`config.mk`:
```
export PLATFORM = asap7
export DESIGN_NAME = booth_datapath
export DESIGN_NICKNAME = d
export VERILOG_FILES = /design/src/rtl/booth_datapath.sv
export SDC_FILE = /design/constraint.sdc
export NUM_CORES = 1
export LEC_CHECK = 0
export BUFFER_PORTS_ARGS = -buffer_cell BUFx2_ASAP7_75t_R
export CORE_MARGIN = 1
export CORE_UTILIZATION = 51
export CORNER = BC
export CTS_BUF_LIST = BUFx4_ASAP7_75t_R BUFx8_ASAP7_75t_R BUFx16f_ASAP7_75t_R
export DETAILED_ROUTE_END_ITERATION = 10
export MAX_ROUTING_LAYER = M5
export PLACE_DENSITY = 0.76
export SKIP_CTS_REPAIR_TIMING = 1
export SLEW_MARGIN = 30
export SYNTH_ARGS = -nofsm -noshare
export SYNTH_HDL_FRONTEND = slang
export SYNTH_SLANG_ARGS = --single-unit
```
`constraint.sdc`:
```
# times in ps, capacitances in fF
create_clock -name clk -period 420 [get_ports clk]
set_clock_uncertainty 20 [all_clocks]
set_input_delay 126 -clock clk [delete_from_list [all_inputs] [get_ports clk]]
set_output_delay 126 -clock clk [all_outputs]
set_load 0.5 [all_outputs]
```
`src/rtl/booth_datapath.sv`:
```
// Radix-2 Booth multiplier datapath: M/A/Q/Q_1 registers driven by the control
// FSM's strobes, plus a registered 2N-bit product with a one-cycle valid pulse.
module booth_datapath #(
  parameter int N = 8
) (
  input  logic           clk,
  input  logic           rst,
  input  logic [N-1:0]   multiplicand_i,
  input  logic [N-1:0]   multiplier_i,
  input  logic           load_b,
  input  logic           load_a,
  input  logic           load_add,
  input  logic           add_sub,
  input  logic           shift_q,
  input  logic           done,
  output logic           q0,
  output logic           q_1,
  output logic [2*N-1:0] product_o,
  output logic           product_valid_o
);

  logic [N-1:0]   m_q, m_d;
  logic [N:0]     a_q, a_d;
  logic [N-1:0]   q_q, q_d;
  logic           q1_q, q1_d;
  logic [2*N-1:0] prod_q, prod_d;
  logic           valid_q, valid_d;

  logic [N:0]     m_ext;
  logic [N:0]     sum;
  logic [N:0]     add_res;
  logic [N:0]     a_shr;
  logic [N-1:0]   q_shr;

  // A is one bit wider than M so that subtracting M = -2^(N-1) never overflows.
  assign m_ext   = {m_q[N-1], m_q};
  assign sum     = add_sub ? (a_q - m_ext) : (a_q + m_ext);
  assign add_res = load_add ? sum : a_q;

  // Arithmetic right shift of {add_res, Q}; the add result feeds the shift so
  // a fused add+shift completes one Booth iteration per cycle.
  genvar gi;
  generate
    for (gi = 0; gi < N; gi++) begin : g_a_shr
      assign a_shr[gi] = add_res[gi+1];
    end
    for (gi = 0; gi < N - 1; gi++) begin : g_q_shr
      assign q_shr[gi] = q_q[gi+1];
    end
  endgenerate
  assign a_shr[N]   = add_res[N];
  assign q_shr[N-1] = add_res[0];

  always_comb begin
    m_d     = m_q;
    a_d     = a_q;
    q_d     = q_q;
    q1_d    = q1_q;
    prod_d  = prod_q;
    valid_d = done;

    if (load_b) begin
      m_d = multiplicand_i;
    end

    if (load_a) begin
      a_d  = '0;
      q_d  = multiplier_i;
      q1_d = 1'b0;
    end else if (shift_q) begin
      a_d  = a_shr;
      q_d  = q_shr;
      q1_d = q_q[0];
    end else if (load_add) begin
      a_d  = sum;
    end

    // Captures the pre-edge {A,Q}, so done may overlap the next operand load.
    if (done) begin
      prod_d = {a_q[N-1:0], q_q};
    end
  end

  always_ff @(posedge clk) begin
    if (!rst) begin
      m_q     <= '0;
      a_q     <= '0;
      q_q     <= '0;
      q1_q    <= 1'b0;
      prod_q  <= '0;
      valid_q <= 1'b0;
    end else begin
      m_q     <= m_d;
      a_q     <= a_d;
      q_q     <= q_d;
      q1_q    <= q1_d;
      prod_q  <= prod_d;
      valid_q <= valid_d;
    end
  end

  assign q0              = q_q[0];
  assign q_1             = q1_q;
  assign product_o       = prod_q;
  assign product_valid_o = valid_q;

endmodule

```
**Word-level counts from Yosys, hierarchy flattened**

Cells that the tools add are included.

- Divide/modulo/power cells: 0
- Reduce and logical (&&, ||, !) cells: 2
- Multipliers: 0
- Bitwise operators: 1
- Order comparisons: 0
- Mux-type cells: 5
- Shift operators: 0
- Add/subtract/negate cells: 2
- Equal/unequal tests: 0

Operators with widths:

| cell | count |
|---|---|
| 8-bit 2-to-1 mux | 3 |
| 9-bit 2-to-1 mux | 2 |
| 9-bit adder | 1 |
| 9-bit subtractor | 1 |
| 2-bit nonzero test | 1 |
| 2-bit OR reduction | 1 |
| 1-bit inverter | 1 |

- Bits in writable memories: 0
- Latch bits: 0
- Logic and storage cells: 16
- Output and inout port bits: 19
- ROM bits: 0
- Bits in registers: 43
- Memories: 0

**Logic depth before layout (Yosys ltp)**

Gate-level depths: netlist of the first run.

- Depth after elaboration: 5
- Mapped depth: 13
- Gate-level depth less buffers: 11

**Worst setup path after synthesis of the first run**

No wires, ideal clock.

- Path kind: input-to-reg
- Start point: in add_sub
- End point: reg a_q[7]
- Buffers on the path: 2
- Data required time: 384.7 ps
- Setup slack: -15.5 ps
- Stages on the path: 13
- Arrival: 400.3 ps
- Path through: BUFx3 > BUFx2 > OR2x2 > XNOR2x2 > FAx1 > INVx1 > FAx1 > MAJx2 > OA21x2 > OA21x2 > XNOR2x1 > AND5x1 > AO221x2

- Longest elaborated chain between the ends: 3

Ends and longest elaborated chain:

| what | RTL line | RTL |
|---|---|---|
| from (decl) | 13 | `input logic add_sub,` |
| 9-bit 2-to-1 mux | 37 | `assign sum = add_sub ? (a_q - m_ext) : (a_q + m_ext);` |
| 9-bit 2-to-1 mux | 74 | `end else if (load_add) begin` |
| 8-bit 2-to-1 mux | 70 | `end else if (shift_q) begin` |
| to (signal assigned) | 87 | `a_q <= '0;` |
| to (signal assigned) | 94 | `a_q <= a_d;` |
| to (decl) | 23 | `logic [N:0] a_q, a_d;` |

Every way passes these cells.
A chain may end at the register's enable or synchronous reset.

**Worst setup path in the final report of the first run**

Same ends and word-level chain as after synthesis.

==> results of run 1 <==
==> power by group <==
part / switching [mW] / total (mW) / leakage (nW) / internal [mW]
Combinational: 0.0638 / 0.143 / 21.6 / 0.0795
Clock: 0.0504 / 0.107 / 0.815 / 0.0563
Sequential: 0.0162 / 0.183 / 6.95 / 0.167
Total: 0.130 / 0.433 / 29.4 / 0.302
==> kinds of logic (layout without fill, tap and decap cells) <==
| family | after synthesis | in the layout | share of synthesized area [%] |
|---|---|---|---|
| AND/OR/NAND/NOR | 112 | 112 | 25.5 |
| XOR/XNOR | 15 | 15 | 5.73 |
| buffers and inverters | 73 | 93 | 10.8 |
| flip-flops | 43 | 43 | 29.3 |
| AO/OA/AOI/OAI | 99 | 99 | 26.7 |
| adder cells (fa/ha/maj) | 5 | 5 | 1.88 |
==> layer usage <==
metal	vias up	GRT usage, %
M2	1527	16.2
M1	1225	-
M5	0	1.66
M6	0	-
M7	-	-
M3	175	13.4
M4	24	2.19
==> stage by stage <==
stage          hold slack [ps]  utilization, %  cells  total power [mW]
4_1_cts                   31.4            56.6    433             0.435
5_1_grt                   32.4            56.6    433             0.446
3_3_place_gp              30.9            55.4    425             0.330
3_5_place_dp              31.1            55.4    425             0.332
6_report                  31.3            56.6    433             0.433
2_1_floorplan             30.4               -    347             0.322
==> cell usage after synthesis (2+ instances only) <==
master    number  share of area (%)
OR3x1          7                1.4
AO221x2        2               0.75
OA211x2       40                 11
AO22x1         2               0.61
AND5x1         5                1.4
OR2x2          5                1.0
OR3x2          3               0.72
OR4x1          5                1.2
BUFx2         24                4.1
MAJx2          3               0.92
NAND2x1       41                8.4
XNOR2x1        2               0.82
AND4x1         2               0.48
FAx1           2               0.95
AO21x1        21                4.3
AND2x2        19                3.9
AOI21x1        3               0.82
NAND3x1        3                1.1
AO21x2         2               0.48
DFFHQNx1      43                 29
NOR2x1         5                1.0
AO211x2        2                1.1
AO32x1         4                1.1
OA21x2        14                3.3
OAI21x1        4                1.1
BUFx6f         4                1.4
AND3x1        11                2.3
XOR2x2         3                1.1
INVx1         42                4.3
XNOR2x2        9                3.4
==> worst min-delay path by stage <==
| stage | from | endpoint |
|---|---|---|
| after detailed placement | product_o[4] | product_o[4] |
| after floorplan | product_o[0] | product_o[0] |
| final | product_o[11] | product_o[11] |
| after global placement | product_o[0] | product_o[0] |
| after global routing | product_o[9] | product_o[9] |
| after CTS | product_o[1] | product_o[1] |
==> flip-flops by register name (all words and copies together), names as in the netlist <==
| register | count |
|---|---|
| m_q | 8 |
| q_1 | 1 |
| a_q | 9 |
| q_q | 8 |
| product_o | 16 |
| product_valid_o | 1 |
==> cell type report <==
class | instances | area (um2) | share of cell area, %
clock buffers | 7 | 0.933 | 2.03
clock inverters | 1 | 0.0583 | 0.127
inverters | 42 | 1.84 | 3.99
multi-input cells | 231 | 25.6 | 55.6
flip-flops and latches | 43 | 12.5 | 27.2
well taps | 66 | 1.92 | 4.18
repair buffers | 43 | 3.15 | 6.84
==> worst max-delay path: cells and delay by family <==
| family | cells | cell delay, ps |
|---|---|---|
| and+or+nand+nor | 2 | 45 |
| AOI/OAI and AO/OA | 3 | 55 |
| buffers and inverters | 2 | 28 |
| adders and majority gates | 3 | 73 |
| xor gates and xnor gates | 2 | 43 |
==> impl_metrics.json, run 1 <==
{
  "run_status": "complete, no violations",
  "clkSinkCount": 43,
  "clock_buffer_count_from_cts": 5,
  "cts_buffer_depth": 2,
  "placed_area_um2": 45.0,
  "final.min_clock_period_ps": 356,
  "final_antenna_net_count": 0,
  "cap_violations": 0,
  "fp.dieArea_um2": 124,
  "grt_first_pass_wirelength_um": 1150,
  "diodes": 0,
  "worst-slew-pin-transition_ps": 115,
  "vias": 2951,
  "num-fill-cells": 444,
  "core_area_um2": 81.3,
  "slowest_delay_ps": 30,
  "pwr_density_cell_nw_per_um2": 9410,
  "dominantRegCellSynth": "DFFHQNx1",
  "maxClockFrequency_mhz": 2810,
  "final.setup.worst_slack_ps": 63.9,
  "timing.critical_path.to_type": "flop",
  "final.setup.tns_ps": 0,
  "cts_tree": "built",
  "m4RoutedLength_um": 66,
  "regToRegStartpoint": "m_q[0]",
  "warnings_synthesis": 1,
  "synth_sequential_area_ratio_pct": 29.3,
  "setup.worst_path.start": "add_sub",
  "num-nets-final": 392,
  "cts.root.buffer_cell": "BUFx4",
  "fp-row-count": 33,
  "synth-seq-cells": 43,
  "globalRouteOverflowTotal": 0,
  "reg2reg_slack_ps": 94,
  "pre_cts_slack_ps": 14.1,
  "crit_type": "in2reg",
  "post_route_m2_wirelength_um": 280,
  "syn_nets": 373,
  "area.growth.synth_to_final_pct": 7.64,
  "report.final.slew_viol_count": 0,
  "mappedNetlistArea_um2": 42.8,
  "most_frequent_standard_cell_in_the_layout_excluding_fill_and_tap_cells": "DFFHQNx1",
  "finalHoldViolCount": 0,
  "stdcell_area_um2": 46.0,
  "routed_wire_length_per_instance_um": 1.58,
  "cp_slowest_cell": "AND5x1",
  "syn_area_cell_um2": 0.123,
  "hold_path_class": "reg2reg",
  "layout_common_cells": "DFFHQNx1 (43), INVx1 (42), BUFx2 (42)",
  "place.port_buffers": 42,
  "remaining_drc_errors": 0,
  "worst_setup_path_start_kind": "primary input",
  "place.detailed.hpwl_um": 516,
  "htree_num_levels": 2,
  "first_iter_violations": 128,
  "post-route-period-util_pct": 84.8,
  "die_w_um": 11.2,
  "drt-pass1-iter-count": 4,
  "die_h_um": 11.2,
  "globalRouteTotalUtil_pct": 8.98,
  "finalSetupViolCount": 0,
  "leakage_nw": 29.4,
  "netlist-cell-type-count": 45,
  "post_drt_via_cell_ratio": 6.82,
  "crit_fanout": 3,
  "m3_wire_length_um": 316,
  "setup_repair_after_global_routing_missed_its_margin": "no",
  "critical_path.endpoint": "a_q[7]",
  "grt_start_max_net_pins": 37,
  "io_pins": 43,
  "power.ir.vdd_worst_mv": 2.71,
  "layout-drive-gt1-share_pct": 43.9,
  "worst_setup_hold_path_clk_slew_ps": 19,
  "ff2ff_path_depth": 11,
  "holdPathStages": 2,
  "timing.slew.headroom_pct": 64.1,
  "worst_flop_to_flop_path_endpoint": "a_q[7]",
  "critical_path_arrival_ps": 371,
  "postRouteWirelength_um": 685,
  "postSynth.asyncResetShare_pct": 0,
  "clk-insertion-delay-late_ps": 42,
  "initial_utilization_pct": 52.6,
  "top_layer_used": "M5",
  "gp_congestion": 0.565,
  "worstPathCellList": "BUFx2 -> OR2x2 -> XNOR2x2 -> FAx1 -> INVx1 -> FAx1 -> MAJx2 -> OA21x2 -> OA21x2 -> XNOR2x1 -> AND5x1 -> AO221x2",
  "cp.required_ps": 435,
  "netlist_instances": 347,
  "first_global_vias": 2689
}
Power figures use the tool's default switching activity.
==> run 2: changes to the inputs <==
--- a/config.mk
+++ b/config.mk
@@ -12,7 +12,7 @@
 export CTS_BUF_LIST = BUFx4_ASAP7_75t_R BUFx8_ASAP7_75t_R BUFx16f_ASAP7_75t_R
 export DETAILED_ROUTE_END_ITERATION = 10
 export MAX_ROUTING_LAYER = M5
-export PLACE_DENSITY = 0.76
+export PLACE_DENSITY = 0.73
 export SKIP_CTS_REPAIR_TIMING = 1
 export SLEW_MARGIN = 30
 export SYNTH_ARGS = -nofsm -noshare
==> constraint.sdc (replaced) <==
# times in ps, capacitances in fF
create_clock -name clk -period 340 [get_ports clk]
set_clock_uncertainty 20 [all_clocks]
set_input_delay 102 -clock clk [delete_from_list [all_inputs] [get_ports clk]]
set_output_delay 102 -clock clk [all_outputs]
set_load 0.5 [all_outputs]
==> impl_metrics.json, run 2 (synthesis results as in run 1) <==
{
  "run_status": "complete, no violations",
  "finish.utilization_pct": 58.2,
  "clk-insertion-delay-late_ps": 43,
  "worst-slew-pin-transition_ps": 105,
  "timing.critical_path.to_type": "flop",
  "place.port_buffers": 42,
  "worst_setup_path_start_kind": "primary input",
  "holdPathStages": 2,
  "final_antenna_net_count": 0,
  "final.setup.tns_ps": 0,
  "stdcell_area_um2": 47.3,
  "clkSinkCount": 43,
  "leakage_nw": 30.6,
  "clock_buffer_count_from_cts": 5,
  "ff2ff_path_depth": 10,
  "maxClockFrequency_mhz": 3130,
  "report.final.slew_viol_count": 0,
  "pre_cts_slack_ps": -31.7,
  "remaining_drc_errors": 0,
  "cts_tree": "built",
  "htree_num_levels": 2,
  "most_frequent_standard_cell_in_the_layout_excluding_fill_and_tap_cells": "DFFHQNx1",
  "p_total_mw": 0.524,
  "diodes": 0,
  "globalRouteOverflowTotal": 0,
  "cts.root.buffer_cell": "BUFx4",
  "timing.slew.headroom_pct": 67.3,
  "finalHoldViolCount": 0,
  "first_iter_violations": 124,
  "setup_repair_after_global_routing_missed_its_margin": "no",
  "fin_worst_hold_slack_ps": 31.3,
  "die_w_um": 11.2,
  "post-route-period-util_pct": 94.1,
  "core_area_um2": 81.3,
  "grt_util_m3_pct": 13.8,
  "postRouteWirelength_um": 690,
  "globalRouteTotalUtil_pct": 9.16,
  "cap_violations": 0,
  "post_drt_via_cell_ratio": 6.71,
  "final.setup.worst_slack_ps": 20.0,
  "grt.busiest_layer": "M2",
  "placed_area_um2": 46.6,
  "finalSetupViolCount": 0,
  "grt_start_max_net_pins": 34,
  "crit_type": "in2reg",
  "place.detailed.hpwl_um": 548,
  "area.growth.synth_to_final_pct": 10.7,
  "fp-row-count": 33,
  "crit_fanout": 3,
  "number_of_flip_flops_under_the_largest_register_name": 16,
  "cts_buffer_depth": 2,
  "gp_congestion": 0.562,
  "final.min_clock_period_ps": 320,
  "gr-usage-m2_pct": 17.0,
  "critical_path_arrival_ps": 335,
  "fp.dieArea_um2": 124,
  "power.ir.vdd_worst_mv": 2.74,
  "hold_path_class": "reg2reg",
  "cp.required_ps": 355,
  "dp_cells": 442,
  "first_global_vias": 2816,
  "vias": 3019,
  "io_pins": 43,
  "grt_first_pass_wirelength_um": 1170,
  "num-nets-final": 409,
  "worst_setup_hold_path_clk_slew_ps": 19,
  "initial_utilization_pct": 52.6,
  "routed_wire_length_per_instance_um": 1.53,
  "drt-pass1-iter-count": 4,
  "die_h_um": 11.2,
  "layout_common_cells": "DFFHQNx1 (43), INVx1 (42), BUFx2 (42)",
  "grt_util_m4_pct": 2.06,
  "layout-drive-gt1-share_pct": 46.4,
  "final-instance-count-excl-fill": 450,
  "pwr_density_cell_nw_per_um2": 11100
}
## run 2: changes by cell type in the layout (fill, tap and decap cells not counted)
cell	previous run	this run
INVx3	0	1
INVx5	0	1
BUFx4	6	5
BUFx6f	0	1
BUFx3	1	17
BUFx16f	1	0
## run 2: path summary, 6_finish.rpt
kind                                       to  slack (ps)           from
worst max register to register         a_q[7]          43         m_q[1]
worst max-delay path                   a_q[7]          20        add_sub
worst min register to register  product_o[13]          31  product_o[13]
worst min-delay path            product_o[13]          31  product_o[13]
## run 2: cell type report
class | instances | area, um2
Clock buffer | 5 | 0.510
Clock inverter | 3 | 0.233
Fill cell | 455 | 34.0
Inverter | 42 | 1.84
Multi-Input combinational cell | 231 | 25.6
Sequential cell | 43 | 12.5
Tap cell | 66 | 1.92
Timing Repair Buffer | 60 | 4.69
## run 2: worst max-delay path, stage by stage
cell     delay, ps
BUFx2           11
OR2x2           15
XNOR2x2         26
FAx1            19
INVx1           14
FAx1            24
MAJx2           25
OA21x2          18
OA21x2          18
XNOR2x1         16
AND5x1          27
AO221x2         17
## run 2: where the power goes
part / internal (mW) / switching (mW) / total [mW]
sequential: 0.206 / 0.0164 / 0.222
combinational: 0.110 / 0.0852 / 0.195
clock: 0.0404 / 0.0663 / 0.107
## run 2: layer usage
layer / up-vias / wire length [um]
M4: 25 / 54
M5: 0 / 20
M2: 1584 / 293
M7: - / 0
M1: 1258 / -
M3: 152 / 322
M6: 0 / 0
==> run 3: changes to the inputs <==
--- a/config.mk
+++ b/config.mk
@@ -5,6 +5,7 @@
 export SDC_FILE = /design/constraint.sdc
 export NUM_CORES = 1
 export LEC_CHECK = 0
+export ABC_AREA = 1
 export BUFFER_PORTS_ARGS = -buffer_cell BUFx2_ASAP7_75t_R
 export CORE_MARGIN = 1
 export CORE_UTILIZATION = 51
@@ -12,7 +13,7 @@
 export CTS_BUF_LIST = BUFx4_ASAP7_75t_R BUFx8_ASAP7_75t_R BUFx16f_ASAP7_75t_R
 export DETAILED_ROUTE_END_ITERATION = 10
 export MAX_ROUTING_LAYER = M5
-export PLACE_DENSITY = 0.73
+export PLACE_DENSITY = 0.83
 export SKIP_CTS_REPAIR_TIMING = 1
 export SLEW_MARGIN = 30
 export SYNTH_ARGS = -nofsm -noshare
==> impl_metrics.json, run 3 <==
{
  "cts.root.buffer_cell": "BUFx4",
  "worst_setup_hold_path_clk_slew_ps": 19,
  "area.growth.synth_to_final_pct": 12.6,
  "clock_buffer_count_from_cts": 5,
  "hold_path_class": "reg2reg",
  "timing.critical_path.to_type": "flop",
  "p_total_mw": 0.492,
  "regToRegStartpoint": "m_q[1]",
  "cp.required_ps": 355,
  "first_iter_violations": 24,
  "diodes": 0,
  "fp.dieArea_um2": 116,
  "place.detailed.hpwl_um": 523,
  "num-nets-final": 403,
  "synth_area_leaders": "DFFHQNx1 (32%), NAND2x1 (9.1%), AOI21x1 (8.6%)",
  "internal_power_mw": 0.324,
  "power.ir.vdd_worst_mv": 3.10,
  "routed_wire_length_per_instance_um": 1.45,
  "synth.largest_area_cell": "DFFHQNx1",
  "cts_buffer_depth": 2,
  "synth_adder_area_share_pct": 1.04,
  "drt-pass1-iter-count": 4,
  "yosys.cell_count.top_type": "INVx1",
  "post-route-period-util_pct": 90.3,
  "netlist_instances": 335,
  "finalSetupViolCount": 0,
  "leakage_nw": 25.9,
  "postRouteWirelength_um": 638,
  "critical_path_arrival_ps": 322,
  "maxClockFrequency_mhz": 3260,
  "reg2reg_slack_ps": 49,
  "final.setup.tns_ps": 0,
  "synth_compound_area_share_pct": 31.6,
  "place.port_buffers": 42,
  "syn_area_cell_um2": 0.118,
  "num-fill-cells": 412,
  "synth-seq-cells": 43,
  "final.min_clock_period_ps": 307,
  "sequentialPowerShare_pct": 44.1,
  "final.setup.worst_slack_ps": 32.9,
  "globalRouteOverflowTotal": 0,
  "timing.slew.headroom_pct": 68.3,
  "worst-slew-pin-transition_ps": 101,
  "clk-insertion-delay-late_ps": 43,
  "top_layer_used": "M5",
  "initial_utilization_pct": 52.1,
  "stdcell_area_um2": 44.4,
  "die_w_um": 10.8,
  "power_switching_mw": 0.168,
  "yosysTopAreaCellShare_pct": 31.8,
  "setup.worst_path.start": "add_sub",
  "placed_area_um2": 43.7,
  "worst_setup_path_start_kind": "primary input",
  "final_antenna_net_count": 0,
  "slowest_delay_ps": 26,
  "dp_cells": 434,
  "cts_tree": "built",
  "crit_fanout": 4,
  "finalHoldViolCount": 0,
  "pwr_density_cell_nw_per_um2": 11100,
  "multi_input_comb_area_um2": 22.5,
  "finish.utilization_pct": 58.7,
  "number_of_flip_flops_under_the_largest_register_name": 16,
  "fp-row-count": 32,
  "layout_common_cells": "INVx1 (61), DFFHQNx1 (43), BUFx2 (42)",
  "setup_repair_after_global_routing_missed_its_margin": "no",
  "pre_cts_slack_ps": -16.9,
  "postSynth.asyncResetShare_pct": 0,
  "critPathMostFrequentCell": "OAI21x1",
  "final-instance-count-excl-fill": 441,
  "dominant_combinational_cell_family_by_area_after_synthesis": "compound AO/OA/AOI/OAI gates",
  "netlist-cell-type-count": 26,
  "synth_top_cells_by_count": "INVx1 (61), DFFHQNx1 (43), NAND2x1 (41)",
  "cap_violations": 0,
  "timing.critical_path.buf_inv": 2,
  "first_global_vias": 2627,
  "cp_slowest_cell": "FAx1",
  "remaining_drc_errors": 0,
  "synth_sequential_area_ratio_pct": 31.8,
  "grt_start_max_net_pins": 34,
  "syn_nets": 361,
  "p_clk_share_pct": 21.4,
  "worstPathCellList": "BUFx2 -> AOI21x1 -> OAI21x1 -> OA21x2 -> FAx1 -> INVx1 -> FAx1 -> NOR3x1 -> OAI21x1 -> OAI21x1 -> XOR2x1 -> AOI21x1 -> NOR2x1 -> NOR2x2",
  "report.final.slew_viol_count": 0,
  "vias": 2717,
  "crit_type": "in2reg",
  "cp_top_family": "compound AO/OA/AOI/OAI gates",
  "most_frequent_standard_cell_in_the_layout_excluding_fill_and_tap_cells": "INVx1",
  "dominantRegCellSynth": "DFFHQNx1",
  "htree_num_levels": 2,
  "grt_first_pass_wirelength_um": 1090,
  "run_status": "complete, no violations",
  "die_h_um": 10.8,
  "clkSinkCount": 43,
  "post_synth_xor_area_fraction_pct": 4.14,
  "post_synth_and_or_nand_nor_area_fraction_pct": 20.4,
  "fin_worst_hold_slack_ps": 31.3,
  "holdCritStartpoint": "product_o[15]",
  "ff_latch_area_um2": 12.5,
  "netSwitchingFraction_pct": 34.2,
  "globalRouteTotalUtil_pct": 9.39,
  "mappedNetlistArea_um2": 39.4,
  "post_drt_via_cell_ratio": 6.16,
  "m4RoutedLength_um": 38,
  "layout-drive-gt1-share_pct": 32.1,
  "gp_congestion": 0.602,
  "warnings_synthesis": 1,
  "io_pins": 43,
  "post_route_m2_wirelength_um": 250,
  "core_area_um2": 75.6,
  "m3_wire_length_um": 312,
  "relative_contribution_of_combinational_cells_to_total_power_pct": 34.5
}
==> run 3: cell types whose count changed in the layout (fill, tap and decap cells not counted), moves of 10 or more <==
cell     before  now
AND3x1       11    1
NOR2x1        5   25
OA211x2      40   17
OAI21x1       4   23
INVx1        42   61
AOI21x1       3   29
==> run 3: worst min-delay path, cell delays in order, from the launching register on <==
cell and delay, ps:
DFFHQNx1 36, INVx1 7, OA211x2 21
==> run 3: cell families after synthesis <==
| family | after synthesis |
|---|---|
| adder cells (fa/ha/maj) | 2 |
| XOR/XNOR | 10 |
| AND/OR/NAND/NOR | 86 |
| buffers and inverters | 80 |
| AO/OA/AOI/OAI | 114 |
| flip-flops | 43 |
==> run 3: cell type report <==
type | instances | area share, %
timing repair buffer | 53 | 9.07
inverter | 62 | 6.18
clock buffer | 5 | 1.15
sequential | 43 | 28.3
tap | 64 | 4.20
clock inverter | 2 | 0.361
multi-input combinational | 212 | 50.8
==> run 3: worst paths after layout <==
kind                    to  depth (start not counted)
min reg2reg  product_o[15]                          2
min          product_o[15]                          2
max reg2reg         a_q[6]                         13
max                 a_q[6]                         14
==> run 3: per-layer routing <==
layer / up-vias / track usage [%]
M5: 0 / 3.04
M6: 0 / -
M2: 1427 / 16.2
M3: 111 / 14.4
M7: - / -
M4: 38 / 1.53
M1: 1141 / -
==> run 3: power by group through the flow <==
stage	Sequential (mW)	Combinational [mW]	Clock, mW
6_report	0.217	0.170	0.105
5_1_grt	0.217	0.178	0.112
4_1_cts	0.217	0.170	0.107
3_5_place_dp	0.224	0.170	0
3_3_place_gp	0.224	0.169	0
2_1_floorplan	0.220	0.149	0
